==> src/rtl/output_spike_decoder.sv <==
// Rate-code output decoder: counts per-class spikes over one inference window,
// then scans the counters one class per cycle to pick the winner.
module output_spike_decoder #(
  parameter int OUTPUT_SIZE  = 10,
  parameter int SPIKE_WINDOW = 16,
  parameter int CNT_W        = $clog2(SPIKE_WINDOW + 1),
  parameter int IDX_W        = $clog2(OUTPUT_SIZE)
) (
  input  logic                   clk,
  input  logic                   rst,
  input  logic                   start,
  input  logic                   step_valid,
  input  logic [OUTPUT_SIZE-1:0] spikes_in,
  output logic                   busy,
  output logic                   result_valid,
  output logic [IDX_W-1:0]       result_class,
  output logic [CNT_W-1:0]       result_count,
  output logic                   result_tie,
  output logic                   result_none,
  input  logic [IDX_W-1:0]       count_sel,
  output logic [CNT_W-1:0]       count_out
);

  // Handshake: start is only honoured in IDLE, step_valid only in ACCUM;
  // result_valid is a one-cycle strobe with no backpressure, results hold after it.
  typedef enum logic [1:0] {S_IDLE, S_ACCUM, S_ARGMAX, S_DONE} state_t;

  localparam logic [IDX_W:0] NUM_CLS = (IDX_W + 1)'(OUTPUT_SIZE);

  state_t           state, state_next;
  logic [CNT_W-1:0] cnt [OUTPUT_SIZE];
  logic [CNT_W-1:0] step_cnt;
  logic [IDX_W-1:0] scan_idx;
  logic [CNT_W-1:0] best_cnt, best_cnt_nxt;
  logic [IDX_W-1:0] best_idx, best_idx_nxt;
  logic             best_tie, best_tie_nxt;
  logic [CNT_W-1:0] cur_cnt;
  logic             last_step, last_scan;

  assign last_step = (step_cnt == CNT_W'(SPIKE_WINDOW - 1));
  assign last_scan = (scan_idx == IDX_W'(OUTPUT_SIZE - 1));
  assign busy      = (state != S_IDLE);
  assign cur_cnt   = cnt[scan_idx];
  assign count_out = ({1'b0, count_sel} < NUM_CLS) ? cnt[count_sel] : '0;

  always_ff @(posedge clk or posedge rst) begin
    if (rst) state <= S_IDLE;
    else     state <= state_next;
  end

  always_comb begin
    state_next = state;
    unique case (state)
      S_IDLE:   if (start) state_next = S_ACCUM;
      S_ACCUM:  if (step_valid && last_step) state_next = S_ARGMAX;
      S_ARGMAX: if (last_scan) state_next = S_DONE;
      S_DONE:   state_next = S_IDLE;
      default:  state_next = S_IDLE;
    endcase
  end

  // Strict greater-than keeps the lowest index on ties; an equal count at a
  // later index only raises the tie flag.
  always_comb begin
    best_cnt_nxt = best_cnt;
    best_idx_nxt = best_idx;
    best_tie_nxt = best_tie;
    if (cur_cnt > best_cnt) begin
      best_cnt_nxt = cur_cnt;
      best_idx_nxt = scan_idx;
      best_tie_nxt = 1'b0;
    end else if ((cur_cnt == best_cnt) && (scan_idx != '0)) begin
      best_tie_nxt = 1'b1;
    end
  end

  always_ff @(posedge clk or posedge rst) begin
    if (rst) begin
      for (int i = 0; i < OUTPUT_SIZE; i++) cnt[i] <= '0;
      step_cnt     <= '0;
      scan_idx     <= '0;
      best_cnt     <= '0;
      best_idx     <= '0;
      best_tie     <= 1'b0;
      result_valid <= 1'b0;
      result_class <= '0;
      result_count <= '0;
      result_tie   <= 1'b0;
      result_none  <= 1'b0;
    end else begin
      result_valid <= 1'b0;
      unique case (state)
        S_IDLE: begin
          if (start) begin
            for (int i = 0; i < OUTPUT_SIZE; i++) cnt[i] <= '0;
            step_cnt <= '0;
          end
        end
        S_ACCUM: begin
          if (step_valid) begin
            for (int i = 0; i < OUTPUT_SIZE; i++) cnt[i] <= cnt[i] + CNT_W'(spikes_in[i]);
            step_cnt <= step_cnt + 1'b1;
            scan_idx <= '0;
            best_cnt <= '0;
            best_idx <= '0;
            best_tie <= 1'b0;
          end
        end
        S_ARGMAX: begin
          best_cnt <= best_cnt_nxt;
          best_idx <= best_idx_nxt;
          best_tie <= best_tie_nxt;
          scan_idx <= scan_idx + 1'b1;
          // Results are captured on entry to DONE so they are visible with the strobe.
          if (last_scan) begin
            result_valid <= 1'b1;
            result_class <= best_idx_nxt;
            result_count <= best_cnt_nxt;
            result_tie   <= best_tie_nxt;
            result_none  <= (best_cnt_nxt == '0);
          end
        end
        default: ;
      endcase
    end
  end

endmodule
==> config.mk <==
export PLATFORM = ihp-sg13g2
export DESIGN_NAME = output_spike_decoder
export DESIGN_NICKNAME = d
export VERILOG_FILES = /design/src/rtl/output_spike_decoder.sv
export SDC_FILE = /design/constraint.sdc
export NUM_CORES = 1
export LEC_CHECK = 0
export CAP_MARGIN = 20
export CORE_AREA = 22 22 196 199
export CTS_CLUSTER_SIZE = 7
export DETAILED_ROUTE_END_ITERATION = 8
export DIE_AREA = 0 0 218 221
export DONT_BUFFER_PORTS = 1
export SYNTH_ARGS = -nofsm -noshare
export SYNTH_HDL_FRONTEND = slang
export SYNTH_SLANG_ARGS = --single-unit
==> constraint.sdc <==
create_clock -name clk -period 4.5 [get_ports clk]
set_clock_uncertainty 0.1 [all_clocks]
set_input_delay 0 -clock clk [delete_from_list [all_inputs] [get_ports clk]]
set_output_delay 0 -clock clk [all_outputs]
set_load 0.05 [all_outputs]
# Yosys cells after proc, flatten, opt, wreduce, memory -nomap -nowiden
# Cells that the tools add are included.
# op_classes
muxes	30
shift	0
order_cmp	4
div	0
n_addsub	12
bitwise_logic	2
multipliers	0
eq_ne	10
reduce_logical	12
# ops
operator	count
$mux W50	2
$pmux W50 S2	1
$add A5 B1 Y5	10
$mux W5	9
$bmux W5 S4	2
$pmux W5 S2	2
$pmux W4 S2	2
$ge A5 B5 Y1 const B	2
$not A4 Y5	2
$mux W4	2
$ne A2 B2 Y1 const B	4
$pmux W2 S4	1
$mux W2	3
$reduce_and A3 Y1	2
$reduce_bool A2 Y1	3
$add A5 B1 Y5 const B	1
$eq A5 B4 Y1 const B	1
$eq A5 B5 Y1	1
$gt A5 B5 Y1	1
$logic_not A5 Y1	1
$mux W1	5
$add A4 B1 Y4 const B	1
$eq A2 B2 Y1 const B	2
$eq A4 B4 Y1 const B	1
7 further kinds	9
# word_totals
elab_cells	91
n_memories	0
mem_bits_rw	0
in_bits	18
romBits	0
latchBits	0
register_bits	83

# Depth between registers and ports, before layout
# Gate-level depths: netlist (run 1).
# depth
ltp_word	9
mapped_depth	14

# Least setup slack after synthesis (run 1)
# No wires, ideal clock.
# synth_path
path_type	register to register
from	register scan_idx[0]
to	register best_cnt[3]
t_required_ps	4273
slack_ps	2750
period_less_slack_ps	1750
path_stages_with_launch	14
arrival_time_ps	1524
setup_ps	127
cell_sequence	dfrbpq_1 > buf_8 > buf_16 > mux2_1 > mux4_1 > mux2_1 > buf_2 > o21ai_1 > a21o_1 > a22oi_1 > buf_4 > mux2_1 > buf_4 > o21ai_1
# synth_between
elab_chain_len	7
# synth_lines
element	line	text
from (decl)	33	logic [IDX_W-1:0] scan_idx;
from (signal assigned)	113	scan_idx <= scan_idx + 1'b1;
$not A4 Y5 (implied by the code) *	43	assign cur_cnt = cnt[scan_idx];
$bmux W5 S4 *	43	
$mux W5 (implied by the code) * (2 in a row)	43	
$gt A5 B5 Y1	68	if (cur_cnt > best_cnt) begin
$mux W5 *	68	
$pmux W5 S2 *	92	unique case (state)
to (signal assigned)	110	best_cnt <= best_cnt_nxt;
to (decl)	34	logic [CNT_W-1:0] best_cnt, best_cnt_nxt;
# Every way passes the cells marked *; elsewhere a longest branch is shown, timed or not. The select of a mux whose other input is x is not followed.
# A chain may end at the register's enable or synchronous reset.

# Worst setup path after layout (run 1)
# layout_path
from	register scan_idx[0]
to	register best_cnt[1]
# The elaborated chain is that of the path after synthesis.

==> results of run 1 <==
[placed cells by master (no fill, tap or decap), types with 16 or more instances in the layout]
cell             synthesis  layout
sg13g2_inv_1            23      36
sg13g2_dfrbpq_1         83      83
sg13g2_nand3_1          23      23
sg13g2_nor2_1           75      75
sg13g2_xnor2_1          17      17
sg13g2_buf_1            37      36
sg13g2_xor2_1           41      41
sg13g2_o21ai_1          37      37
sg13g2_mux2_1           35      35
sg13g2_nand2_1          45      45
sg13g2_buf_16            2      16
[tightest hold or removal path, delay by kind of cell]
family | cells | cell delay (ns)
buffers and inverters | 1 | 0.37
and+or+nand+nor | 2 | 0.08
xor gates and xnor gates | 1 | 0.08
[area by class of cell]
class | instances | area [µm²] | area share [%]
timing repair buffer | 51 | 506 | 5.16
sequential | 83 | 4070 | 41.5
clock buffer | 17 | 749 | 7.64
multi-input combinational | 368 | 4290 | 43.7
inverter | 23 | 125 | 1.28
clock inverter | 13 | 70.8 | 0.721
[kinds of logic after synthesis]
group / synth area share (%)
flops: 45.4
simple gates: 18.6
buf+inv: 6.72
xor+xnor: 9.40
mux: 13.3
compound gates: 6.68
[Yosys cell counts (2+ instances only)]
| cell type | instances |
|---|---|
| sg13g2_nor2b_1 | 7 |
| sg13g2_and2_1 | 5 |
| sg13g2_xor2_1 | 41 |
| sg13g2_buf_16 | 2 |
| sg13g2_xnor2_1 | 17 |
| sg13g2_nand3b_1 | 2 |
| sg13g2_mux4_1 | 14 |
| sg13g2_nand2_1 | 45 |
| sg13g2_a21o_1 | 5 |
| sg13g2_o21ai_1 | 37 |
| sg13g2_and3_1 | 8 |
| sg13g2_a22oi_1 | 7 |
| sg13g2_mux2_1 | 35 |
| sg13g2_nand4_1 | 10 |
| sg13g2_buf_1 | 37 |
| sg13g2_dfrbpq_1 | 83 |
| sg13g2_nor4_1 | 2 |
| sg13g2_nand2b_1 | 7 |
| sg13g2_buf_2 | 4 |
| sg13g2_inv_1 | 23 |
| sg13g2_nor2_1 | 75 |
| sg13g2_or2_1 | 6 |
| sg13g2_nor3_1 | 4 |
| sg13g2_a21oi_1 | 12 |
| sg13g2_buf_4 | 4 |
| sg13g2_nand3_1 | 23 |
| sg13g2_or3_1 | 2 |
[state kept, by name, summed over array words and instances, names as in the netlist]
name / count
result_class: 4
best_cnt: 5
result_count: 5
state: 2
step_cnt: 5
result_tie: 1
scan_idx: 4
cnt: 50
result_none: 1
result_valid: 1
best_idx: 4
best_tie: 1
[layer usage]
metal	global-route usage (%)	part of all wire (%)
Metal2	12.1	53
Metal3	7.39	43
Metal4	0.149	4.3
Metal5	0	0
[metrics by stage]
step	setup WS [ns]	total power, mW	hold WS [ns]
finish	2.03	2.94	0.166
global route	1.90	3.07	0.168
detailed placement	2.04	2.14	0.0695
floorplan	2.75	1.99	0.0626
global placement	2.17	2.11	0.0699
CTS	2.07	2.95	0.159
[power by group]
part           switching, mW  internal (mW)
clock network          0.241          0.540
logic                  0.290          0.330
registers              0.206           1.33
[how the worst max path moves through the flow]
stage / cells past startpoint / slack (ns) / end / from
after CTS: 12 / 2.07 / best_idx[2] / scan_idx[0]
final: 12 / 2.03 / best_cnt[1] / scan_idx[0]
after global routing: 12 / 1.90 / best_idx[2] / scan_idx[0]
after detailed placement: 12 / 2.04 / best_cnt[1] / scan_idx[0]
after floorplan: 1 / 2.75 / best_cnt[0] / rst
after global placement: 12 / 2.17 / result_count[3] / scan_idx[0]
==> results, run 1 <==
- Summed over all layers, the global routing overflow is 0.
- The highest achievable clock rate is 0.404 GHz.
- The Metal2 wire length is 8.68 mm.
- The mean area per synthesized cell is 17.2 µm².
- The count of cells in the finished layout, fillers not included, comes to 555.
- No sink is reached through more buffers than the 2 on the longest clock path.
- The final hold violation count came to 0.
- The post-synthesis instance area is 8960 µm².
- The congestion estimate from routability-driven global placement came to 0.499.
- The worst register-to-register path ends at best_cnt[1].
- The via count of the first global-routing pass is 3856.
- The number of antenna diodes in the final layout is 0.
- Ranked by total cell area, the synthesized netlist is headed by sg13g2_dfrbpq_1 45%, sg13g2_mux2_1 7.1%, sg13g2_xor2_1 6.6%.
- During I/O placement, the number of pins put on the boundary was 36.
- Counting the buffers created by CTS gives 17.
- In the routed layout, each cell is associated on average with a via count of 6.66.
- The final reports fail on max-fanout violations.
- Summed over all layers, the routed wires come to 16.5 mm.
- The largest net degree at the start of global routing is 17.
- On the worst path, the slowest cell contributes a delay of 0.24 ns.
- From synthesis to final layout, the design area changed by 9.48%.
- The critical path endpoint category is a register.
- Once detailed placement completed, the half-perimeter wirelength came to 13.0 mm.
- Dividing the detail-routed wire length by the instance count gives 29.8 µm.
- The initial antenna violation count is 0.
- After layout, the worst path uses 55.0% of the clock period.
- After detailed placement, the design holds a cell count of 510.
- The critical path contains buffers and inverters numbering 3 combined.
- The number of max-fanout violations in the final report came to 1.
- Setup repair after global routing left no endpoint under its margin.
- Sequential elements use 45.4% of the synthesized area.
- The post-synthesis sequential element count is 83.
- The flow ran to the end, but the final reports show violations.
- Walking the worst path, the cells encountered are buf_1, buf_1, mux2_1, mux4_1, mux2_2, nand2_1, o21ai_1, o21ai_1, a22oi_1, buf_1, mux2_1, o21ai_1.
- The die area is 48200 µm².
- In this run the most critical hold path is launched from spikes_in[9].
- IR analysis of the VDD net gives a maximum drop of 2200 µV.
- The clock drives 83 sinks.
- The total global-route track usage is 4.76%.
- For this design the static power due to leakage is 1330 nW.
- The worst hold path terminates at cnt[0].
- The share of layout cells above drive strength 1 is 3.42%.
- The count of vias placed by the detailed router is 3699.
- Counting cells, the worst reg-to-reg path comes to 12.
- After the first detailed-routing iteration, the DRC count stood at 217.
- The detailed-router iteration count before antenna repair is 4.
- The final-layout fill cell count is 1936.
- The sum of Metal4 wire segment lengths after detailed routing is 712 µm.
- Counting distinct cell types in the post-synthesis netlist gives 32.
- The post-cts sizing count is 0.
- After detailed routing, the number of remaining DRC violations is 0.
- The TritonCTS clock tree is done.
- The clock latency reported for the late side of the worst-skew pair is 0.30 ns.
- Buffers added to address setup during post-CTS repair amount to 0.
- STA classifies the critical path startpoint as a register.
- At the worst endpoint, the arrival time is 2.54 ns.
- The number of pins with negative max-slew slack in the final report is 0.
- Setup slack on the worst reg-to-reg path comes out at 2.03 ns.
- Port buffering added 0 buffers.
- The count of hold buffers inserted by post-cts repair is 15.
- The final instance area is 9810 µm².
- Counting every instance in the synthesized netlist gives 522.
- The net count after synthesis is 540.
- The count of nets left with antenna violations after detail routing is 0.
- The routed length on Metal3 is 7.13 mm.
- The first global-routing pass estimated 25.8 mm of wire.
- The transition at the pin with the smallest max-transition slack is 0.614 ns.
- The headroom to the max-slew limit is 75.5%.
- The floorplan step defined a core boundary enclosing 30200 µm².
- Across the run, the number of max-cap violations was 0.
- Dividing total power by cell area gives a power density of 299 nW/µm².
- In the synthesized netlist the dominant register cell turns out to be sg13g2_dfrbpq_1.
- On the critical path the largest part of the delay comes from multiplexers.
- Summing all placed instances gives a cell area of 8740 µm².
- The initial cell density of the core is 29.7%.
- The tree is rooted in a sg13g2_buf_8.
- The maximum level of the CTS H-tree is 4.
- The post-CTS clock slew at the launch and capture registers of the worst setup and hold paths is 0.03 ns.
- In this run the critical register-to-register path is launched from scan_idx[0].
- Counting instances, the worst hold path has a depth of 4.
- For this run, the post-layout net count is 562.
- The share of synthesized area in the top cell type comes to 45.4%.
- The worst endpoint required time is 4.57 ns.
- Setup violations remaining at the end of the flow were counted as 0.
- Along the worst path, the maximum fanout reaches 8.
- During tapcell insertion the tool placed 0 well taps.
- The final design utilization is 32.5%.
- The yosys synthesis warning count is 1.
- Measured along the x axis, the die boundary spans 218 µm.
- After floorplanning, the core was divided into 46 placement rows.
- The type of the setup path with the least slack is reg -> reg.
- Subtracting the final worst setup slack from the clock period gives 2.47 ns.
- The total negative slack for setup checks is 0 ns.
- The largest area contributor in the netlist is sg13g2_dfrbpq_1.
- The class of the tightest hold or removal check is in -> reg.
- The floorplan step set the die height to 221 µm.
- The slowest stage of the critical path belongs to the cell sg13g2_a22oi_1.
Note: power is estimated with default switching activity, not from simulation.
==> run 2, diff against run 1 <==
clock period = 2.56 ns   (was 4.5 ns; I/O delays follow)
==> results, run 2 (synthesis gave the netlist of run 1 again) <==
- The reported max-cap violation count is 0.
- The vertical die dimension is 221 µm.
- STA puts the critical path data required time at 2.64 ns.
- The final hold violation count is 0.
- The largest individual stage delay along the critical path comes from the cell sg13g2_a22oi_1.
- After filler insertion, the fill cell instance count of the layout stands at 1945.
- For the final routed database, the setup TNS stands at 0 ns.
- The flow inserted 0 tap cells.
- The transition at the pin with the smallest max-transition slack is 0.596 ns.
- The total global-route track usage is 4.75%.
- The highest achievable clock rate is 0.438 GHz.
- The initialized floorplan defines 46 standard-cell rows.
- Once detailed placement completed, the half-perimeter wirelength came to 12.8 mm.
- The post-detailed-route via-to-cell ratio is 6.54.
- After the first detailed-routing iteration, the DRC count stood at 212.
- Clock latency on the worst-skew pair, taken at its later pin, is 0.30 ns.
- The setup check on the worst reg-to-reg path leaves a slack of 0.28 ns.
- After detailed routing, the number of remaining DRC violations is 0.
- The register ranked first by flip-flop count is cnt.
- Dividing the final minimum period by the clock period gives 89.2%.
- The leakage power is 1330 nW.
- Setup slack closes at 0.277 ns.
- The launching element type of the critical path is a register.
- The type of the setup path with the least slack is reg -> reg.
- For the worst setup path, the data arrival time is 2.36 ns.
- The post-CTS clock slew at the launch and capture registers of the worst setup and hold paths is 0.03 ns.
- The worst supply voltage drop on vdd is 9100 µV.
- The clock period minus final worst setup slack is 2.28 ns.
- The count of vias placed by the detailed router is 3648.
- In this design, the critical path's most frequently occurring cell is sg13g2_mux2_1.
- The largest fanout of any net on the critical path is 8.
- The initial cell density of the core is 29.7%.
- The final number of setup-violating endpoints is 0.
- In this run the critical register-to-register path is launched from scan_idx[0].
- STA classifies the critical path endpoint as a register.
- Measured in cells, the most critical reg-to-reg path has a length of 11.
- The tightest min-delay check is of the in -> out type.
- The root buffer cell is sg13g2_buf_8.
- In the final layout, the share of cells above drive strength 1 is 4.12%.
- In this run the remaining antenna-violating nets after routing total 0.
- The final reports fail on max-fanout violations.
- The total core area is 30200 µm².
- The number of top-level pins is 36.
- Compared with the post-synthesis result, the final layout area differs by 9.96%.
- The post-layout net count is 565.
- The run finished, with violations left.
- The wire length of the first global-routing pass is 25.7 mm.
- TritonCTS built the clock tree.
- The initial antenna violation count is 0.
- The die area is 48200 µm².
- Before CTS, the worst setup slack after placement is 0.320 ns.
- For this run the aggregate overflow at the end of global routing stands at 0.
- Before antenna repair, the detailed router went through 4 iterations.
- The number of diodes added for antenna fixing is 0.
- For this design, the sink count on the clock tree is 83.
- After detailed routing, the average wire length per cell comes to 29.6 µm.
- The headroom to the max-slew limit is 76.2%.
- The routed wire length is 16.5 mm.
- Traced cell by cell, the critical path runs through buf_1, mux2_1, nor2_1, or4_1, and2_1, a22oi_1, o21ai_1, a22oi_1, buf_2, mux2_1, mux2_1.
- The area used by sequential logic in the layout is 4070 µm².
- The most critical setup path has its startpoint at scan_idx[0].
- For this design the ratio of total power to cell area is 525 nW/µm².
- The flip-flop count of the largest register, all copies and words added is 50.
- At the end of routability-driven placement, the weighted congestion stood at 0.499.
- The number of pins with negative max-slew slack in the final report came to 0.
- The longest clock path from root to sink contains 2 buffers.
- The maximum level of the CTS H-tree is 4.
- Entering global routing, the biggest net connects 17 pins.
- Buffers inserted during clock tree synthesis total 17.
- Setup repair after global routing left no endpoint under its margin.
- The die boundary width is 218 µm.
- Leaving out fill and tap cells, the most frequent cell in the layout is sg13g2_dfrbpq_1.
- Port buffering added 0 buffers.
- Following the worst setup path forward leads to its endpoint at result_count[1].
- The number of max-fanout violations in the final report was 1.
- The multi-input gate area in the final layout is 4290 µm².
- For this run, the slowest stage of the critical path takes 0.26 ns.
- In the layout the commonest cells are 83 x sg13g2_dfrbpq_1, 75 x sg13g2_nor2_1, 45 x sg13g2_nand2_1.
- The via count of the first global-routing pass is 3794.
- The endpoint identified for the worst register-to-register timing path is result_count[1].
-- run 2: cell types whose count changed in the layout (fill, tap and decap cells not counted) --
cell,previous run,this run
sg13g2_buf_1,36,35
sg13g2_buf_2,0,3
sg13g2_buf_8,1,2
-- run 2: area by class of cell --
class	instances	share of cell area, %
multi-input cells	368	43.6
inverters	23	1.27
flip-flops and latches	83	41.3
clock buffers	17	7.61
clock inverters	13	0.718
repair buffers	54	5.58
-- run 2: how the worst min path moves through the flow --
stage | from | endpoint | slack [ns] | depth (start not counted)
2_1_floorplan | spikes_in[9] | cnt[0] | 0.06 | 3
3_3_place_gp | spikes_in[3] | cnt[30] | 0.07 | 3
3_5_place_dp | spikes_in[3] | cnt[30] | 0.07 | 3
4_1_cts | spikes_in[9] | cnt[0] | 0.16 | 4
5_1_grt | spikes_in[3] | cnt[30] | 0.17 | 4
6_report | count_sel[3] | count_out[4] | 0.16 | 1
-- run 2: power by group --
group | internal [mW] | switching, mW | total, mW
logic | 0.585 | 0.515 | 1.10
clock network | 0.950 | 0.427 | 1.38
registers | 2.34 | 0.363 | 2.70
-- run 2: layer usage --
layer	track usage [%]	vias up	wire [µm]
Metal1	-	1886	-
Metal2	12.2	1672	8820
Metal3	7.24	86	7060
Metal4	0.149	4	606
Metal5	0	-	8
-- run 2: worst max-delay path: cells and delay by family (launching register included) --
family                 cells  cell delay [ns]
and+or+nand+nor            3             0.40
muxes                      3             0.47
AOI/OAI and AO/OA          3             0.51
buffers and inverters      2             0.44
DFF                        1             0.23
-- run 2: repair_timing --
| item | in CTS | in global routing |
|---|---|---|
| hold buffers | 15 | 0 |
| hold endpoints to repair | 58 | 0 |
| setup buffers | 0 | 0 |
| resized for setup | 0 | 0 |
-- run 2: per-stage QoR --
step / instances / hold WS [ns] / cell area, µm² / util (%) / total power, mW
after floorplan: 522 / 0.0626 / 8960 / - / 3.51
after global placement: 513 / 0.0690 / 8790 / 29.1 / 3.72
after detailed placement: 513 / 0.0709 / 8790 / 29.1 / 3.76
after CTS: 558 / 0.162 / 9850 / 32.6 / 5.20
after global routing: 558 / 0.166 / 9850 / 32.6 / 5.41
final: 558 / 0.162 / 9850 / 32.6 / 5.18
==> run 3, diff against run 2 <==
CORE_AREA = 22 22 171 174   (was 22 22 196 199)
DIE_AREA = 0 0 193 196   (was 0 0 218 221)
==> results, run 3 (synthesis gave the netlist of run 1 again) <==
- The min-delay analysis places its worst path in the category in -> reg.
- Entering global routing, the biggest net connects 17 pins.
- Buffers inserted to repair hold after CTS numbered 13.
- The data arrival time of the worst path is 2.36 ns.
- Across the VDD grid, the largest voltage drop is 3810 µV.
- The via count of the first global-routing pass is 3814.
- Leaving out fill and tap cells, the most frequent cells in the layout are 83 x sg13g2_dfrbpq_1, 75 x sg13g2_nor2_1, 45 x sg13g2_nand2_1.
- The portion of total power attributed to the clock network is 26.9%.
- The clock latency reported for the late side of the worst-skew pair is 0.30 ns.
- The port buffer count is 0.
- The clock period minus final worst setup slack is 2.28 ns.
- The count of vias placed by the detailed router is 3641.
- The average wire per standard cell is 28.9 µm.
- In the routed layout, each cell is associated on average with a via count of 6.56.
- For the pin with the worst max-slew slack, the measured transition is 0.638 ns.
- In this run the clock root is driven by a sg13g2_buf_8.
- Of the available clock period, the critical path in the final layout requires 88.9%.
- The post-cts sizing count is 0.
- STA classifies the critical path startpoint as a register.
- The die is 196 µm tall.
- Summed over all cells, the static leakage comes to 855 nW.
- Hold timing on the final database bottoms out at a slack of 0.163 ns.
- The signal on the critical path passes through buf_1, mux2_1, mux4_1, xnor2_1, a21oi_1, nor2_1, a21o_1, a22oi_1, buf_2, mux2_1, mux2_1.
- The region available for standard cell placement spans 22500 µm².
- The number of buffers created by CTS is 17.
- The sum of Metal4 wire segment lengths after detailed routing is 543 µm.
- The design internal power is 3.85 mW.
- The floorplan has 40 rows.
- The most numerous cell type found on the critical path is sg13g2_mux2_1.
- The net switching fraction of the power is 25.2%.
- The final number of setup-violating endpoints is 0.
- The library cell used most frequently in the layout, excluding fill and tap cells, is sg13g2_dfrbpq_1.
- The worst register-to-register path ends at result_count[1].
- Pin placement for this block handled 36 I/O pins.
- In this run the critical register-to-register path is launched from scan_idx[0].
- The multi-input gate area in the final layout is 4290 µm².
- The worst hold path terminates at cnt[0].
- In the final layout, the share of cells above drive strength 1 is 4.32%.
- Post-CTS timing repair inserted 0 buffers for setup.
- The register with the most flip-flops in the layout has 50 of them.
- The cell count of the worst reg-to-reg path is 11.
- The final hold violation count came to 0.
- The die is 193 µm wide.
- In the routed design, unresolved DRC markers number 0.
- The number of buffer and inverter instances along the worst setup path is 2.
- The worst setup path is captured at a register.
- The flow ran to the end, but the final reports show violations.
- The tool flagged a number of max-cap violations equal to 0.
- From synthesis to final layout, the design area changed by 9.38%.
- The area used by sequential logic in the layout is 4070 µm².
- For this design, the sink count on the clock tree is 83.
- Across every metal layer, demand over resource in global routing totals 5.93%.
- The number of diodes added for antenna fixing is 0.
- The number of max-fanout violations in the final report is 1.
- The total negative slack for setup checks is 0 ns.
- Setup repair after global routing left no endpoint under its margin.
- The initial antenna violation count is 0.
- In this run, the number of DRC markers left after iteration 0 of detailed routing was 195.
- The number of pins with negative max-slew slack in the final report was 0.
- The detail route stage leaves a number of antenna-violating nets equal to 0.
- The post-layout net count is 562.
- The switching power is 1.30 mW.
- Measured on the finished design, the core utilization comes to 43.6%.
- The largest fanout of any net on the critical path is 8.
- TritonCTS built the clock tree.
- The detailed-router iteration count before antenna repair is 4.
- The number of instances on the worst hold path is 4.
- The type of the setup path with the least slack is reg -> reg.
- Clock-pin slew was measured on the worst setup and hold paths at 0.03 ns.
- The first global-routing pass estimated 25.3 mm of wire.
- The routed length on Metal3 is 7.06 mm.
- The die area is 37800 µm².
- At the end of routability-driven placement, the weighted congestion stood at 0.487.
- Counting the fill cells in the layout gives 1318.
- The longest individual stage delay on the worst path is 0.28 ns.
- The highest achievable clock rate is 0.439 GHz.
- Global routing finished with a remaining overflow of 0.
- The worst-case clock buffer depth is 2.
- The HPWL reported at the end of detailed placement is 12.2 mm.
- More flip-flops sit in one register than any other, and that register is cnt.
- The detailed router put a total of 8.41 mm of wire on Metal2.
- The maximum level of the CTS H-tree is 4.
- The cell class contributing the biggest share of worst-path delay is multiplexers.
- The relative contribution of sequential cells to total power is 52.4%.
- The routed design has 16.0 mm of wire.
- The share of total power in combinational logic is 20.7%.
- The worst hold path begins at spikes_in[9].
- The total power divided by cell area is 525 nW/µm².
- The setup slack on the worst flop-to-flop path is 0.28 ns.
- The worst endpoint required time is 2.64 ns.
- Tap insertion was completed with 0 tapcells.
- The checks that failed: max-fanout violations.
- The headroom to the max-slew limit is 74.5%.
- The slowest stage of the critical path belongs to the cell sg13g2_dfrbpq_1.
- For this configuration, the core starts out at a cell density of 39.8%.
## run 3: area by class of cell
class                           instances  share of cell area [%]
Clock buffer                           17                    7.65
Sequential cell                        83                    41.5
Timing Repair Buffer                   51                    5.07
Inverter                               23                    1.28
Clock inverter                         13                   0.722
Multi-Input combinational cell        368                    43.8
## run 3: metal layers
metal	share of wire [%]	track usage, %	up-vias
Metal4	3.4	0.223	0
Metal3	44	9.43	78
Metal2	52	14.6	1676
Metal1	-	-	1887
Metal5	0	0	-
## run 3: worst min-delay path, delay by kind of cell
| family | cells | cell delay, ns |
|---|---|---|
| buf+inv | 1 | 0.37 |
| xor+xnor | 1 | 0.08 |
| simple gates | 2 | 0.08 |
## run 3: worst max path at each step
| stage | from | endpoint | slack, ns | depth (start not counted) |
|---|---|---|---|---|
| 6_report | scan_idx[0] | result_count[1] | 0.28 | 11 |
| 5_1_grt | scan_idx[0] | result_count[1] | 0.13 | 11 |
| 4_1_cts | scan_idx[0] | result_count[1] | 0.31 | 11 |
| 3_5_place_dp | scan_idx[0] | result_count[1] | 0.32 | 11 |
| 3_3_place_gp | scan_idx[0] | result_count[1] | 0.39 | 11 |
| 2_1_floorplan | rst | best_cnt[0] | 0.81 | 1 |
## run 3: power by group through the flow
stage	registers (mW)	logic [mW]	clock network, mW
after global placement	2.69	1.01	0
after detailed placement	2.71	1.04	0
after global routing	2.75	1.17	1.45
final	2.70	1.07	1.38
after CTS	2.70	1.07	1.41
after floorplan	2.53	0.976	0
## run 3: metrics by stage
step           setup slack, ns  power, mW  instance area [µm²]  cells
4_1_cts                  0.310       5.18                 9800    555
3_5_place_dp             0.321       3.75                 8770    512
3_3_place_gp             0.389       3.71                 8770    512
2_1_floorplan            0.810       3.51                 8960    522
5_1_grt                  0.135       5.37                 9800    555
6_report                 0.284       5.14                 9800    555
